<file path="config.mk">
export PLATFORM = asap7
export DESIGN_NAME = prefetch_buffer_flat
export DESIGN_NICKNAME = d
export VERILOG_FILES = /design/src/rtl/prefetch_buffer_if.sv /design/src/rtl/prefetch_buffer.sv /design/src/flat_wrapper.sv
export SDC_FILE = /design/constraint.sdc
export NUM_CORES = 1
export LEC_CHECK = 0
export BUFFER_PORTS_ARGS = -buffer_cell BUFx2_ASAP7_75t_R
export CORE_MARGIN = 1.5
export CORE_UTILIZATION = 50
export CORNER = TC
export CTS_BUF_LIST = BUFx4_ASAP7_75t_R BUFx8_ASAP7_75t_R
export DETAILED_ROUTE_END_ITERATION = 7
export PLACE_DENSITY = 0.75
export SLEW_MARGIN = 15
export SYNTH_ARGS = -nofsm -noshare
export SYNTH_HDL_FRONTEND = slang
export SYNTH_SLANG_ARGS = --single-unit
export TNS_END_PERCENT = 1
</file>
<file path="constraint.sdc">
# times in ps, capacitances in fF
create_clock -name clk -period 440 [get_ports clk]
set_input_delay 66 -clock clk [delete_from_list [all_inputs] [get_ports clk]]
set_output_delay 66 -clock clk [all_outputs]
set_load 3 [all_outputs]
</file>
<file path="src/rtl/prefetch_buffer_if.sv">
// Prefetch buffer bus bundle: the processor memory request/response bus
// plus the valid/ready instruction channel towards the fetch stage and the
// redirect (flush) request.
interface prefetch_buffer_if #(
  parameter int DEPTH = 4
);
  // Redirect
  logic        flush_i;
  logic [31:0] flush_pc_i;
  // Memory request / response
  logic [31:0] addr_o;
  logic [1:0]  trans_o;
  logic        write_o;
  logic        size_o;
  logic [1:0]  prot_o;
  logic [31:0] rdata_i;
  logic        data_valid_i;
  logic        abort_i;
  // Fetch-stage channel
  logic [31:0] instr_o;
  logic [31:0] instr_pc_o;
  logic        instr_abort_o;
  logic        instr_valid_o;
  logic        instr_ready_i;
  logic [$clog2(DEPTH+1)-1:0] count_o;

  // The prefetch unit side
  modport master (
    input  flush_i, flush_pc_i,
    output addr_o, trans_o, write_o, size_o, prot_o,
    input  rdata_i, data_valid_i, abort_i,
    output instr_o, instr_pc_o, instr_abort_o, instr_valid_o,
    input  instr_ready_i,
    output count_o
  );

  // Memory controller / fetch stage / redirect source side
  modport slave (
    output flush_i, flush_pc_i,
    input  addr_o, trans_o, write_o, size_o, prot_o,
    output rdata_i, data_valid_i, abort_i,
    input  instr_o, instr_pc_o, instr_abort_o, instr_valid_o,
    output instr_ready_i,
    input  count_o
  );
endinterface

</file>
<file path="src/rtl/prefetch_buffer.sv">
// Instruction prefetch buffer: issues sequential word reads (one outstanding
// at a time), queues returned words with their PC and abort flag in a
// DEPTH-entry FIFO, and hands them to the fetch stage over valid/ready.
// A flush empties the FIFO and redirects fetching to the new PC.
module prefetch_buffer #(
  parameter int          DEPTH    = 4,
  parameter logic [31:0] RESET_PC = 32'h0
) (
  input  logic              clk,
  input  logic              rst,
  prefetch_buffer_if.master bus
);
  localparam int AW = $clog2(DEPTH);
  localparam int CW = $clog2(DEPTH + 1);

  localparam logic [1:0] TRANS_IDLE   = 2'b00;
  localparam logic [1:0] TRANS_NONSEQ = 2'b10;
  localparam logic [1:0] TRANS_SEQ    = 2'b11;

  typedef enum logic [1:0] {IDLE, WAIT, DISCARD, HALT} state_t;

  state_t          state_reg;
  logic [31:0]     fetch_addr_reg;
  logic            nonseq_reg;
  logic [31:0]     addr_reg;
  logic [1:0]      trans_reg;
  logic [AW-1:0]   wr_ptr_reg;
  logic [AW-1:0]   rd_ptr_reg;
  logic [CW-1:0]   count_reg;

  logic [31:0]     data_mem  [DEPTH];
  logic [31:0]     pc_mem    [DEPTH];
  logic            abort_mem [DEPTH];

  logic            push;
  logic            pop;
  logic            not_empty;
  logic            has_room;

  // A word is only accepted while its request is outstanding; a flush in the
  // same edge wins over both push and pop.
  assign not_empty = (count_reg != '0);
  assign push      = (state_reg == WAIT) && bus.data_valid_i && !bus.flush_i;
  assign pop       = not_empty && bus.instr_ready_i && !bus.flush_i;
  assign has_room  = (count_reg < CW'(DEPTH));

  // Request sequencing, redirect handling and FIFO bookkeeping.
  always_ff @(posedge clk or posedge rst) begin
    if (rst) begin
      state_reg      <= IDLE;
      fetch_addr_reg <= RESET_PC;
      nonseq_reg     <= 1'b1;
      addr_reg       <= RESET_PC;
      trans_reg      <= TRANS_IDLE;
      wr_ptr_reg     <= '0;
      rd_ptr_reg     <= '0;
      count_reg      <= '0;
    end else if (bus.flush_i) begin
      // A request still in flight must have its late word swallowed.
      if ((state_reg == WAIT && !bus.data_valid_i) || state_reg == DISCARD)
        state_reg <= DISCARD;
      else
        state_reg <= IDLE;
      fetch_addr_reg <= bus.flush_pc_i & ~32'h3;
      nonseq_reg     <= 1'b1;
      trans_reg      <= TRANS_IDLE;
      wr_ptr_reg     <= '0;
      rd_ptr_reg     <= '0;
      count_reg      <= '0;
    end else begin
      case (state_reg)
        IDLE: begin
          // Only issue when the returned word is guaranteed a free slot.
          if (has_room) begin
            addr_reg   <= fetch_addr_reg;
            trans_reg  <= nonseq_reg ? TRANS_NONSEQ : TRANS_SEQ;
            nonseq_reg <= 1'b0;
            state_reg  <= WAIT;
          end else begin
            trans_reg <= TRANS_IDLE;
          end
        end
        WAIT: begin
          trans_reg <= TRANS_IDLE;
          if (bus.data_valid_i) begin
            if (bus.abort_i) begin
              state_reg <= HALT;
            end else begin
              fetch_addr_reg <= fetch_addr_reg + 32'd4;
              state_reg      <= IDLE;
            end
          end
        end
        DISCARD: begin
          trans_reg <= TRANS_IDLE;
          if (bus.data_valid_i)
            state_reg <= IDLE;
        end
        HALT: begin
          trans_reg <= TRANS_IDLE;
        end
      endcase

      if (push)
        wr_ptr_reg <= wr_ptr_reg + AW'(1);
      if (pop)
        rd_ptr_reg <= rd_ptr_reg + AW'(1);
      case ({push, pop})
        2'b10:   count_reg <= count_reg + CW'(1);
        2'b01:   count_reg <= count_reg - CW'(1);
        default: count_reg <= count_reg;
      endcase
    end
  end

  // FIFO storage: each slot captures the returned word when the write
  // pointer selects it. The word is tagged with the address it was fetched from.
  for (genvar gi = 0; gi < DEPTH; gi++) begin : g_entry
    // Capture the returned word, its PC and its abort status.
    always_ff @(posedge clk) begin
      if (push && wr_ptr_reg == AW'(gi)) begin
        data_mem[gi]  <= bus.rdata_i;
        pc_mem[gi]    <= fetch_addr_reg;
        abort_mem[gi] <= bus.abort_i;
      end
    end
  end

  // Head entry is forced to zero while empty so it is stable and clean.
  assign bus.instr_o       = not_empty ? data_mem[rd_ptr_reg]  : 32'h0;
  assign bus.instr_pc_o    = not_empty ? pc_mem[rd_ptr_reg]    : 32'h0;
  assign bus.instr_abort_o = not_empty ? abort_mem[rd_ptr_reg] : 1'b0;
  assign bus.instr_valid_o = not_empty;
  assign bus.count_o       = count_reg;

  assign bus.addr_o  = addr_reg;
  assign bus.trans_o = trans_reg;
  assign bus.write_o = 1'b0;
  assign bus.size_o  = 1'b1;
  assign bus.prot_o  = 2'b00;
endmodule

</file>
<file path="src/flat_wrapper.sv">
// flat-port wrapper written by rule: the top's interface ports become plain ports
module prefetch_buffer_flat 
#(
  parameter int          DEPTH    = 4,
  parameter logic [31:0] RESET_PC = 32'h0
)
  (clk, rst, bus_flush_i, bus_flush_pc_i, bus_addr_o, bus_trans_o, bus_write_o, bus_size_o, bus_prot_o, bus_rdata_i, bus_data_valid_i, bus_abort_i, bus_instr_o, bus_instr_pc_o, bus_instr_abort_o, bus_instr_valid_o, bus_instr_ready_i, bus_count_o);
  prefetch_buffer_if #(.DEPTH(DEPTH)) bus_i ();
  input  logic clk;
  input  logic rst;
  input wire logic [$bits(bus_i.flush_i)-1:0] bus_flush_i;
  input wire logic [$bits(bus_i.flush_pc_i)-1:0] bus_flush_pc_i;
  output wire logic [$bits(bus_i.addr_o)-1:0] bus_addr_o;
  output wire logic [$bits(bus_i.trans_o)-1:0] bus_trans_o;
  output wire logic [$bits(bus_i.write_o)-1:0] bus_write_o;
  output wire logic [$bits(bus_i.size_o)-1:0] bus_size_o;
  output wire logic [$bits(bus_i.prot_o)-1:0] bus_prot_o;
  input wire logic [$bits(bus_i.rdata_i)-1:0] bus_rdata_i;
  input wire logic [$bits(bus_i.data_valid_i)-1:0] bus_data_valid_i;
  input wire logic [$bits(bus_i.abort_i)-1:0] bus_abort_i;
  output wire logic [$bits(bus_i.instr_o)-1:0] bus_instr_o;
  output wire logic [$bits(bus_i.instr_pc_o)-1:0] bus_instr_pc_o;
  output wire logic [$bits(bus_i.instr_abort_o)-1:0] bus_instr_abort_o;
  output wire logic [$bits(bus_i.instr_valid_o)-1:0] bus_instr_valid_o;
  input wire logic [$bits(bus_i.instr_ready_i)-1:0] bus_instr_ready_i;
  output wire logic [$bits(bus_i.count_o)-1:0] bus_count_o;
  assign bus_i.flush_i = bus_flush_i;
  assign bus_i.flush_pc_i = bus_flush_pc_i;
  assign bus_addr_o = bus_i.addr_o;
  assign bus_trans_o = bus_i.trans_o;
  assign bus_write_o = bus_i.write_o;
  assign bus_size_o = bus_i.size_o;
  assign bus_prot_o = bus_i.prot_o;
  assign bus_i.rdata_i = bus_rdata_i;
  assign bus_i.data_valid_i = bus_data_valid_i;
  assign bus_i.abort_i = bus_abort_i;
  assign bus_instr_o = bus_i.instr_o;
  assign bus_instr_pc_o = bus_i.instr_pc_o;
  assign bus_instr_abort_o = bus_i.instr_abort_o;
  assign bus_instr_valid_o = bus_i.instr_valid_o;
  assign bus_i.instr_ready_i = bus_instr_ready_i;
  assign bus_count_o = bus_i.count_o;
  prefetch_buffer #(.DEPTH(DEPTH), .RESET_PC(RESET_PC)) u_core (.clk(clk), .rst(rst), .bus(bus_i));
endmodule
</file>
==> results of run 1 <==
## layout by cell type (no fill, tap or decap), drive strengths merged, types with 2 or more instances in the layout
cell type	n
DFFASRHQN	72
BUF	342
AND3	7
OR3	20
OR4	15
AOI21	65
NAND2	221
OR5	11
XNOR2	6
OR2	5
OAI21	7
OA211	128
XOR2	23
NOR2	70
DFFHQN	252
OA21	157
AO21	163
TIEHI	73
TIELO	7
AND4	2
AND2	155
INV	178
## layer usage
layer  wire (um)  vias up  global-route usage
M7             0        -                   0
M6             0        0                   0
M5           174        0              0.0249
M4           433      163              0.0246
M3          2310      796               0.191
M2          1870     8520               0.229
M1             -     5978                   -
## worst max path at each step
stage	startpoint	to	cells after the start
CTS	u_core.bus.count_o[1]	bus_instr_pc_o[31]	4
detailed placement	u_core.fetch_addr_reg[9]	u_core.fetch_addr_reg[22]	5
floorplan	rst	u_core.nonseq_reg	1
global route	u_core.rd_ptr_reg[0]	bus_instr_o[5]	5
finish	u_core.rd_ptr_reg[0]	bus_instr_pc_o[31]	4
global placement	u_core.fetch_addr_reg[4]	u_core.fetch_addr_reg[9]	5
## critical path, stage by stage, from the launching register on
cell	delay [ps]
DFFASRHQNx1	80
BUFx16f	39
OA211x2	78
OA21x2	26
BUFx2	27
## kinds of logic (layout without fill, tap and decap cells)
logic type	Yosys count	count (layout)	share of synthesized area
AND/OR/NAND/NOR	507	507	0.201
buffers and inverters	328	520	0.0853
XOR/XNOR	29	29	0.0208
adder cells (fa/ha/maj)	1	1	0.000913
other	2	80	0.000391
flip-flops	324	324	0.451
AO/OA/AOI/OAI	521	521	0.240
## power by group
part / leakage [nW] / total, mW / switching (mW) / internal [mW]
registers: 68.2 / 1.31 / 0.131 / 1.18
clock network: 13.0 / 0.720 / 0.308 / 0.413
logic: 150 / 1.55 / 0.785 / 0.764
total: 231 / 3.58 / 1.22 / 2.36
## cell type report
class | instances | area (um^2)
tap | 154 | 4.49
timing repair buffer | 276 | 21.5
sequential | 324 | 101
clock inverter | 6 | 0.394
clock buffer | 66 | 9.65
fill | 2320 | 187
timing repair inverter | 1 | 0.0583
tie | 80 | 3.50
inverter | 171 | 7.54
multi-input combinational | 1058 | 104
## repair_timing
action	in CTS	in global routing
cloned	0	1
endpoints found under the setup margin	63	63
setup buffers	0	1
endpoints found under the hold margin	101	15
hold buffers	68	9
gates resized for setup	4	16
==> run summary, run 1 <==
layout cell share with drive strength beyond 1 = 0.418
Synth async-reset ratio = 0.222
crit path capture type = output port
largest net degree at the start of global routing = 105
flop and latch count out of synthesis = 324
RSZ-0062 raised after global routing = true
CTS sink cnt = 324
vias in the first global route = 14107
Die Y = 24.1 um
setup tns final = -616 ps
ANT nets after route = 0
hold path cells = 3
Hold Fails Final Rpt = 0
H-tree levels = 2
Reg with most FFs = u_core.data_mem
Final setup viols = 15
Post-synth top cells = DFFHQNx1, NAND2x1, INVx1
maximum vdd drop = 6910 uV
post-synth cell types = 28
Core Region = 439 um^2
static leakage = 231 nW
io pins = 177
CP startpoint kind = flip-flop
Final min period = 497 ps
maximum clock path buffer count = 3
PwrDens = 14200 nW/um^2
Final Max Tran Viols = 0
terminus of the critical flop-to-flop path = u_core.fetch_addr_reg[22]
die width = 24.1 um
aggregate global routing overflow = 0
Area Overhead vs Synth = 12.6%
Total Power = 3.58 mW
r2r startpoint = u_core.fetch_addr_reg[9]
status = finished, violations left
fin crit share = 1.13
CP max FO = 104
Max-slew headroom = 0.174
DR iter-0 viols = 279
vias = 15457
post-route setup slack = -57.3 ps
first-pass GRT wire length = 7360 um
pre-CTS WS = 78.0 ps
Layout Utilization = 0.573
most common cell in the netlist = DFFHQNx1
sequential share of the synthesized area = 0.451
Max Cap Viol = 0
FP Rows = 77
fin cells = 2136
WL/cell = 2.24 um
design area = 252 um^2
Max Clk Rate = 2010 MHz
DRT Pass-1 Iters = 4
Cell Area, Synth = 224 um^2
CP arrival = 431 ps
Top FF cell, synth = DFFHQNx1
worst hold endpoint = u_core.data_mem[2][9]
Num CTS Buffers = 40
ranking of synthesized cells by area = DFFHQNx1, DFFASRHQNx1, NAND2x1
Req. time, crit path = 374 ps
Final Skew = 9.09 ps
post-synth top area cell = DFFHQNx1
violated checks = negative setup slack
max reg flops = 128
R2R cell count = 5
Syn. warnings = 1
Post-DP HPWL = 2940 um
GR Util All Layers = 0.0959
reg-to-reg setup timing slack = 69 ps
post-synthesis cell count = 1712
post-synth top area share = 0.329
Hold Path Origin = bus_rdata_i[9]
Placed Cells = 1985
Mean Syn Cell Area = 0.131 um^2
Port-buffer cells = 166
Post-DP Area = 235 um^2
routed wire length = 4790 um
die area = 583 um^2
DRC = 0
Worst-path clk slew = 16 ps
Final #Nets = 2023
Min Hold Slack = 8.78 ps
worst hold path type = input port to flip-flop
Worst Path Class, Setup = flip-flop to output port
Slew @ Worst Pin = 264 ps
Largest regs = u_core.data_mem x128, u_core.pc_mem x120
Inserted Diodes = 0
Worst-Skew Late Latency = 101 ps
Routability Congestion = 0.540
CTS tree = done
Starting Density = 0.509
DR vias/cell = 7.24
root buf cell = BUFx4
Power figures use the tool's default switching activity.
==> run 2, diff against run 1 <==
--- a/config.mk
+++ b/config.mk
@@ -5,13 +5,14 @@
 export SDC_FILE = /design/constraint.sdc
 export NUM_CORES = 1
 export LEC_CHECK = 0
-export BUFFER_PORTS_ARGS = -buffer_cell BUFx2_ASAP7_75t_R
 export CORE_MARGIN = 1.5
-export CORE_UTILIZATION = 50
+export CORE_UTILIZATION = 33
 export CORNER = TC
 export CTS_BUF_LIST = BUFx4_ASAP7_75t_R BUFx8_ASAP7_75t_R
 export DETAILED_ROUTE_END_ITERATION = 7
-export PLACE_DENSITY = 0.75
+export DONT_BUFFER_PORTS = 1
+export MAX_ROUTING_LAYER = M5
+export PLACE_DENSITY = 0.53
 export SLEW_MARGIN = 15
 export SYNTH_ARGS = -nofsm -noshare
 export SYNTH_HDL_FRONTEND = slang
==> run 2 against run 1 <==
  * The flow now finishes without violations
  * Clock-buffer cell count is 6 higher
  * Highest routed layer unchanged
  * Register-to-register slack barely moved
  * Die area increased by 45%
  * Cell count decreased by 3.0%
  * Critical endpoint is now bus_instr_o[25]
  * Largest cell class unchanged
  * Sequential share of layout area is 1.2 points higher
==> run summary, run 2 (same netlist as run 1, synthesis figures left out) <==
DRT Pass-1 Iters = 4
Logic pwr share = 0.389
DRC = 0
Max-slew headroom = 0.342
Inserted Diodes = 0
CP cell instances = BUFx10 > NAND2x1 > OA211x2 > OA21x2
routed wire length = 5280 um
CP max FO = 88
aggregate global routing overflow = 0
crit path capture type = output port
Reg with most FFs = u_core.data_mem
delay-heaviest family, CP = flip-flops
FP Rows = 95
first-pass GRT wire length = 7780 um
layout cell share with drive strength beyond 1 = 0.370
H-tree levels = 2
WL/cell = 2.55 um
Seq. cell area = 101 um^2
most common cell after layout, fill and taps aside = DFFHQNx1
largest net degree at the start of global routing = 89
Hold Fails Final Rpt = 0
post-CTS setup buffers = 0
CP startpoint kind = flip-flop
status = finished clean
Worst-Skew Late Latency = 86 ps
Core Region = 666 um^2
multi-input logic area = 104 um^2
CTS tree = done
PwrDens = 14200 nW/um^2
vias = 14764
maximum clock path buffer count = 3
Req. time, crit path = 374 ps
Max Clk Rate = 2380 MHz
Largest regs = u_core.data_mem x128, u_core.pc_mem x120
Worst Path Class, Setup = flip-flop to output port
Die Y = 29.0 um
CP arrival = 355 ps
WP buf/inv = 1
static leakage = 221 nW
Final Skew = 6.18 ps
Worst-path clk slew = 14 ps
Slew @ Worst Pin = 210 ps
Switching Fraction = 0.345
ANT nets after route = 0
Net Switching = 1.20 mW
io pins = 177
Post-DP HPWL = 3230 um
worst hold path type = input port to flip-flop
vias in the first global route = 13518
max reg flops = 128
die area = 842 um^2
DR iter-0 viols = 259
Largest stage delay, worst path = 72 ps
DR vias/cell = 7.13
Max Cap Viol = 0
Num CTS Buffers = 43
clock share of power = 0.234
Area Overhead vs Synth = 9.22%
fin crit share = 0.957
register share of total power = 0.377
die width = 29.0 um
Cell Int Power = 2.28 mW
Starting Density = 0.335
Total Power = 3.48 mW
CP max stage cell = DFFASRHQNx1
Min Hold Slack = 6.55 ps
commonest cells after routing, fill and taps aside = DFFHQNx1, NAND2x1, INVx1
Final min period = 421 ps
Port-buffer cells = 0
Final setup viols = 0
GR Util All Layers = 0.0960
Routability Congestion = 0.563
Final Max Tran Viols = 0
CTS sink cnt = 324
Final #Nets = 1873
Fill cells = 3252
RSZ-0062 raised after global routing = false
setup tns final = 0 ps
root buf cell = BUFx8
maximum vdd drop = 4060 uV
==> run 2: per-stage QoR <==
step,std cells,utilization,setup slack (ps),cell area (um^2)
CTS,2070,0.366,8.83,244
global placement,1907,0.339,78.7,226
global route,2072,0.366,7.44,244
floorplan,1790,-,98.6,227
detailed placement,1907,0.339,78.2,226
finish,2072,0.366,19.0,244
==> run 2: worst paths after layout <==
path                                          start                        end  slack, ps  cells past startpoint
min in group asynchronous                       rst       u_core.bus.addr_o[7]         11                      2
max                            u_core.rd_ptr_reg[0]            bus_instr_o[25]         19                      4
max reg2reg                u_core.fetch_addr_reg[9]  u_core.fetch_addr_reg[31]         69                      5
max in group asynchronous                       rst      u_core.bus.addr_o[24]        308                      3
min reg2reg                    u_core.pc_mem[2][21]       u_core.pc_mem[2][21]         53                      1
min                                 bus_rdata_i[14]     u_core.data_mem[2][14]          7                      2
==> run 2: final cells by class <==
cell class              count  share of cell area
clock inverters             5             0.00143
well taps                 238              0.0284
repair buffers            124              0.0417
clock buffers              72              0.0462
tie cells                  80              0.0143
multi-input cells        1058               0.424
inverters                 171              0.0308
flip-flops and latches    324               0.413
==> run 2: worst reg2reg max path: cells and delay by family, from the launching register on <==
kind	cells	stage delay (ps)
AND/OR/NAND/NOR	3	209
flip-flops	1	86
XOR/XNOR	1	39
AO/OA/AOI/OAI	1	18
==> run 2: timing repair <==
action | 4_1_cts | 5_1_grt
gates resized for setup | 0 | 2
endpoints found under the setup margin | 0 | 30
endpoints found under the hold margin | 187 | 2
hold buffers | 86 | 2
==> run 2: power groups by stage <==
stage          clock network, mW  registers (mW)  logic [mW]
3_3_place_gp                   0            1.34        1.35
3_5_place_dp                   0            1.34        1.35
4_1_cts                    0.827            1.31        1.38
2_1_floorplan                  0            1.31        1.23
6_report                   0.812            1.31        1.35
5_1_grt                    0.858            1.32        1.43
==> run 2: routing by layer <==
metal,part of all wire,wire length [um],GRT usage
M6,0,0,-
M4,0.084,444,0.0229
M7,0,0,-
M2,0.41,2170,0.174
M3,0.46,2430,0.143
M5,0.044,234,0.0216
==> run 3, diff against run 2 <==
--- a/config.mk
+++ b/config.mk
@@ -5,14 +5,15 @@
 export SDC_FILE = /design/constraint.sdc
 export NUM_CORES = 1
 export LEC_CHECK = 0
+export ABC_AREA = 1
 export CORE_MARGIN = 1.5
-export CORE_UTILIZATION = 33
+export CORE_UTILIZATION = 30
 export CORNER = TC
 export CTS_BUF_LIST = BUFx4_ASAP7_75t_R BUFx8_ASAP7_75t_R
 export DETAILED_ROUTE_END_ITERATION = 7
 export DONT_BUFFER_PORTS = 1
 export MAX_ROUTING_LAYER = M5
-export PLACE_DENSITY = 0.53
+export PLACE_DENSITY = 0.5
 export SLEW_MARGIN = 15
 export SYNTH_ARGS = -nofsm -noshare
 export SYNTH_HDL_FRONTEND = slang
==> run 3 against run 2 <==
  * Combinational power increased by 6%
  * Clock power fell by 3.6%
  * Sequential share of layout area grew 0.23 points
  * Global-route usage decreased by 0.83 points
  * Synthesized cell count down 4.1%
  * Synthesized area shrank 0.17%
  * Utilization shrank 3.6 points
  * First-iteration DRC count is 31% lower
  * Worst hold slack better by 0.72 ps
  * Clock skew grew 1.0 ps
==> run summary, run 3 <==
status = finished clean
Final setup viols = 0
CTS tree = done
aggregate global routing overflow = 0
Final Skew = 7.21 ps
static leakage = 201 nW
wl on M2 = 2300 um
first-pass GRT wire length = 7890 um
Final min period = 419 ps
post-synth cell types = 41
Final #Nets = 1826
most common cell in the netlist = AO21x1
fin crit share = 0.953
Largest regs = u_core.data_mem x128, u_core.pc_mem x120
XOR/XNOR Fraction of Synth Area = 0.0108
Layout Utilization = 0.330
die width = 30.3 um
CP arrival = 353 ps
H-tree levels = 2
critical path launch point = u_core.rd_ptr_reg[0]
top routing layer in use = M5
Synth async-reset ratio = 0.222
io pins = 177
die area = 916 um^2
Max Cap Viol = 0
DR vias/cell = 7.22
commonest cells after routing, fill and taps aside = AO21x1, DFFHQNx1, NOR2x1
crit path capture type = output port
Fill cells = 3383
CP cell instances = INVx4 > BUFx4f > AO21x1 > AO21x1 > AOI21x1
Inserted Diodes = 0
M4 wire length = 463 um
post-synthesis cell count = 1642
Total Power = 3.67 mW
Worst Path Class, Setup = flip-flop to output port
post-synth top area share = 0.329
WL/cell = 2.63 um
CP startpoint kind = flip-flop
CP max stage cell = DFFASRHQNx1
Final Max Tran Viols = 0
Post-DP HPWL = 3390 um
Mean Syn Cell Area = 0.136 um^2
Max-slew headroom = 0.352
Syn. warnings = 1
pre-CTS WS = 103 ps
r2r startpoint = u_core.state_reg[0]
Reg with most FFs = u_core.data_mem
ranking of synthesized cells by area = DFFHQNx1, AO21x1, DFFASRHQNx1
Core Region = 735 um^2
DR WL M3 = 2450 um
most common cell after layout, fill and taps aside = AO21x1
maximum vdd drop = 5730 uV
Starting Density = 0.304
Die Y = 30.3 um
post-route setup slack = 20.7 ps
Cell Area, Synth = 223 um^2
Hold Path Origin = bus_flush_pc_i[28]
PwrDens = 15100 nW/um^2
Largest stage delay, worst path = 72 ps
ANT nets after route = 0
FP Rows = 100
Routability Congestion = 0.565
GR Util All Layers = 0.0877
setup tns final = 0 ps
Worst-path clk slew = 15 ps
DRT Pass-1 Iters = 4
vias = 14678
layout cell share with drive strength beyond 1 = 0.243
flop and latch count out of synthesis = 324
Max Clk Rate = 2390 MHz
largest net degree at the start of global routing = 129
routed wire length = 5350 um
post-synth top area cell = DFFHQNx1
Req. time, crit path = 374 ps
Top FF cell, synth = DFFHQNx1
maximum clock path buffer count = 3
CP max FO = 39
Compound-Gate Fraction of Synth Area = 0.299
Area Overhead vs Synth = 8.81%
crit-path most repeated cell = AO21x1
Post-synth top cells = AO21x1, DFFHQNx1, NOR2x1
root buf cell = BUFx8
main combinational cell family by area after synthesis = compound AO/OA/AOI/OAI gates
Worst-Skew Late Latency = 86 ps
max reg flops = 128
vias in the first global route = 13344
Slew @ Worst Pin = 207 ps
Hold Fails Final Rpt = 0
DR iter-0 viols = 179
adder-cell area share of the yosys netlist = 0.000915
Num CTS Buffers = 44
CTS sink cnt = 324
DRC = 0
RSZ-0062 raised after global routing = false
sequential share of the synthesized area = 0.452
worst hold path type = input port to flip-flop
simple-gate share of the synthesized area = 0.163
Port-buffer cells = 0
## run 3: cell count changes after synthesis, moves of 69 or more
cell / change
OA211x2: -126
INVx1: -87
AND2x2: -139
AO21x1: +205
NAND2x1: -69
NOR2x1: +86
## run 3: report_power, final
group	switching, mW	internal [mW]	leakage [nW]
clock network	0.325	0.458	14.5
logic	0.804	0.624	119
registers	0.165	1.30	67.2
total	1.29	2.38	201
## run 3: cell families after synthesis
| group | Yosys count |
|---|---|
| AOI/OAI and AO/OA | 682 |
| and+or+nand+nor | 399 |
| DFF | 324 |
| buffers and inverters | 219 |
| xor gates and xnor gates | 15 |
| other | 2 |
| adders and majority gates | 1 |
## run 3: cell type report
cell class                 count  area (um^2)  share of cell area
clock buffer                  67         10.6              0.0435
clock inverter                 6        0.423             0.00174
inverter                      89         4.08              0.0168
multi-input combinational   1097          106               0.435
sequential                   324          101               0.415
tap                          251         7.32              0.0301
tie                           80         3.50              0.0144
timing repair buffer         119         10.4              0.0430
## run 3: critical path, delay by kind of cell, from the launching register on
family | cells | cell delay, ps
flip-flops | 1 | 72
buffers and inverters | 2 | 89
AO/OA/AOI/OAI | 3 | 80
## run 3: worst paths after layout
kind / endpoint / slack, ps / depth (start not counted)
max: bus_instr_o[4] / 21 / 5
min: u_core.fetch_addr_reg[28] / 7 / 3
max reg2reg: u_core.data_mem[3][10] / 90 / 7
min reg2reg: u_core.nonseq_reg / 57 / 1
max in group asynchronous: u_core.fetch_addr_reg[13] / 320 / 3
min in group asynchronous: u_core.bus.addr_o[30] / 17 / 2
## run 3: timing repair
item / CTS / global route
setup endpoints to repair: 0 / 4
hold endpoints to repair: 168 / 0
hold buffers: 84 / 0
setup buffers: 0 / 3
gates resized for setup: 0 / 1
## run 3: metrics by stage
step | cells | instance area, um^2 | hold slack (ps)
2_1_floorplan | 1720 | 227 | 55.0
3_3_place_gp | 1873 | 225 | 56.6
3_5_place_dp | 1873 | 225 | 57.6
4_1_cts | 2030 | 242 | 0.228
5_1_grt | 2033 | 243 | 1.02
6_report | 2033 | 243 | 7.27
## run 3: routing by layer
metal,vias up,track usage
M7,-,-
M6,0,-
M5,0,0.0136
M4,138,0.0264
M3,645,0.129
M2,8233,0.161
M1,5662,-
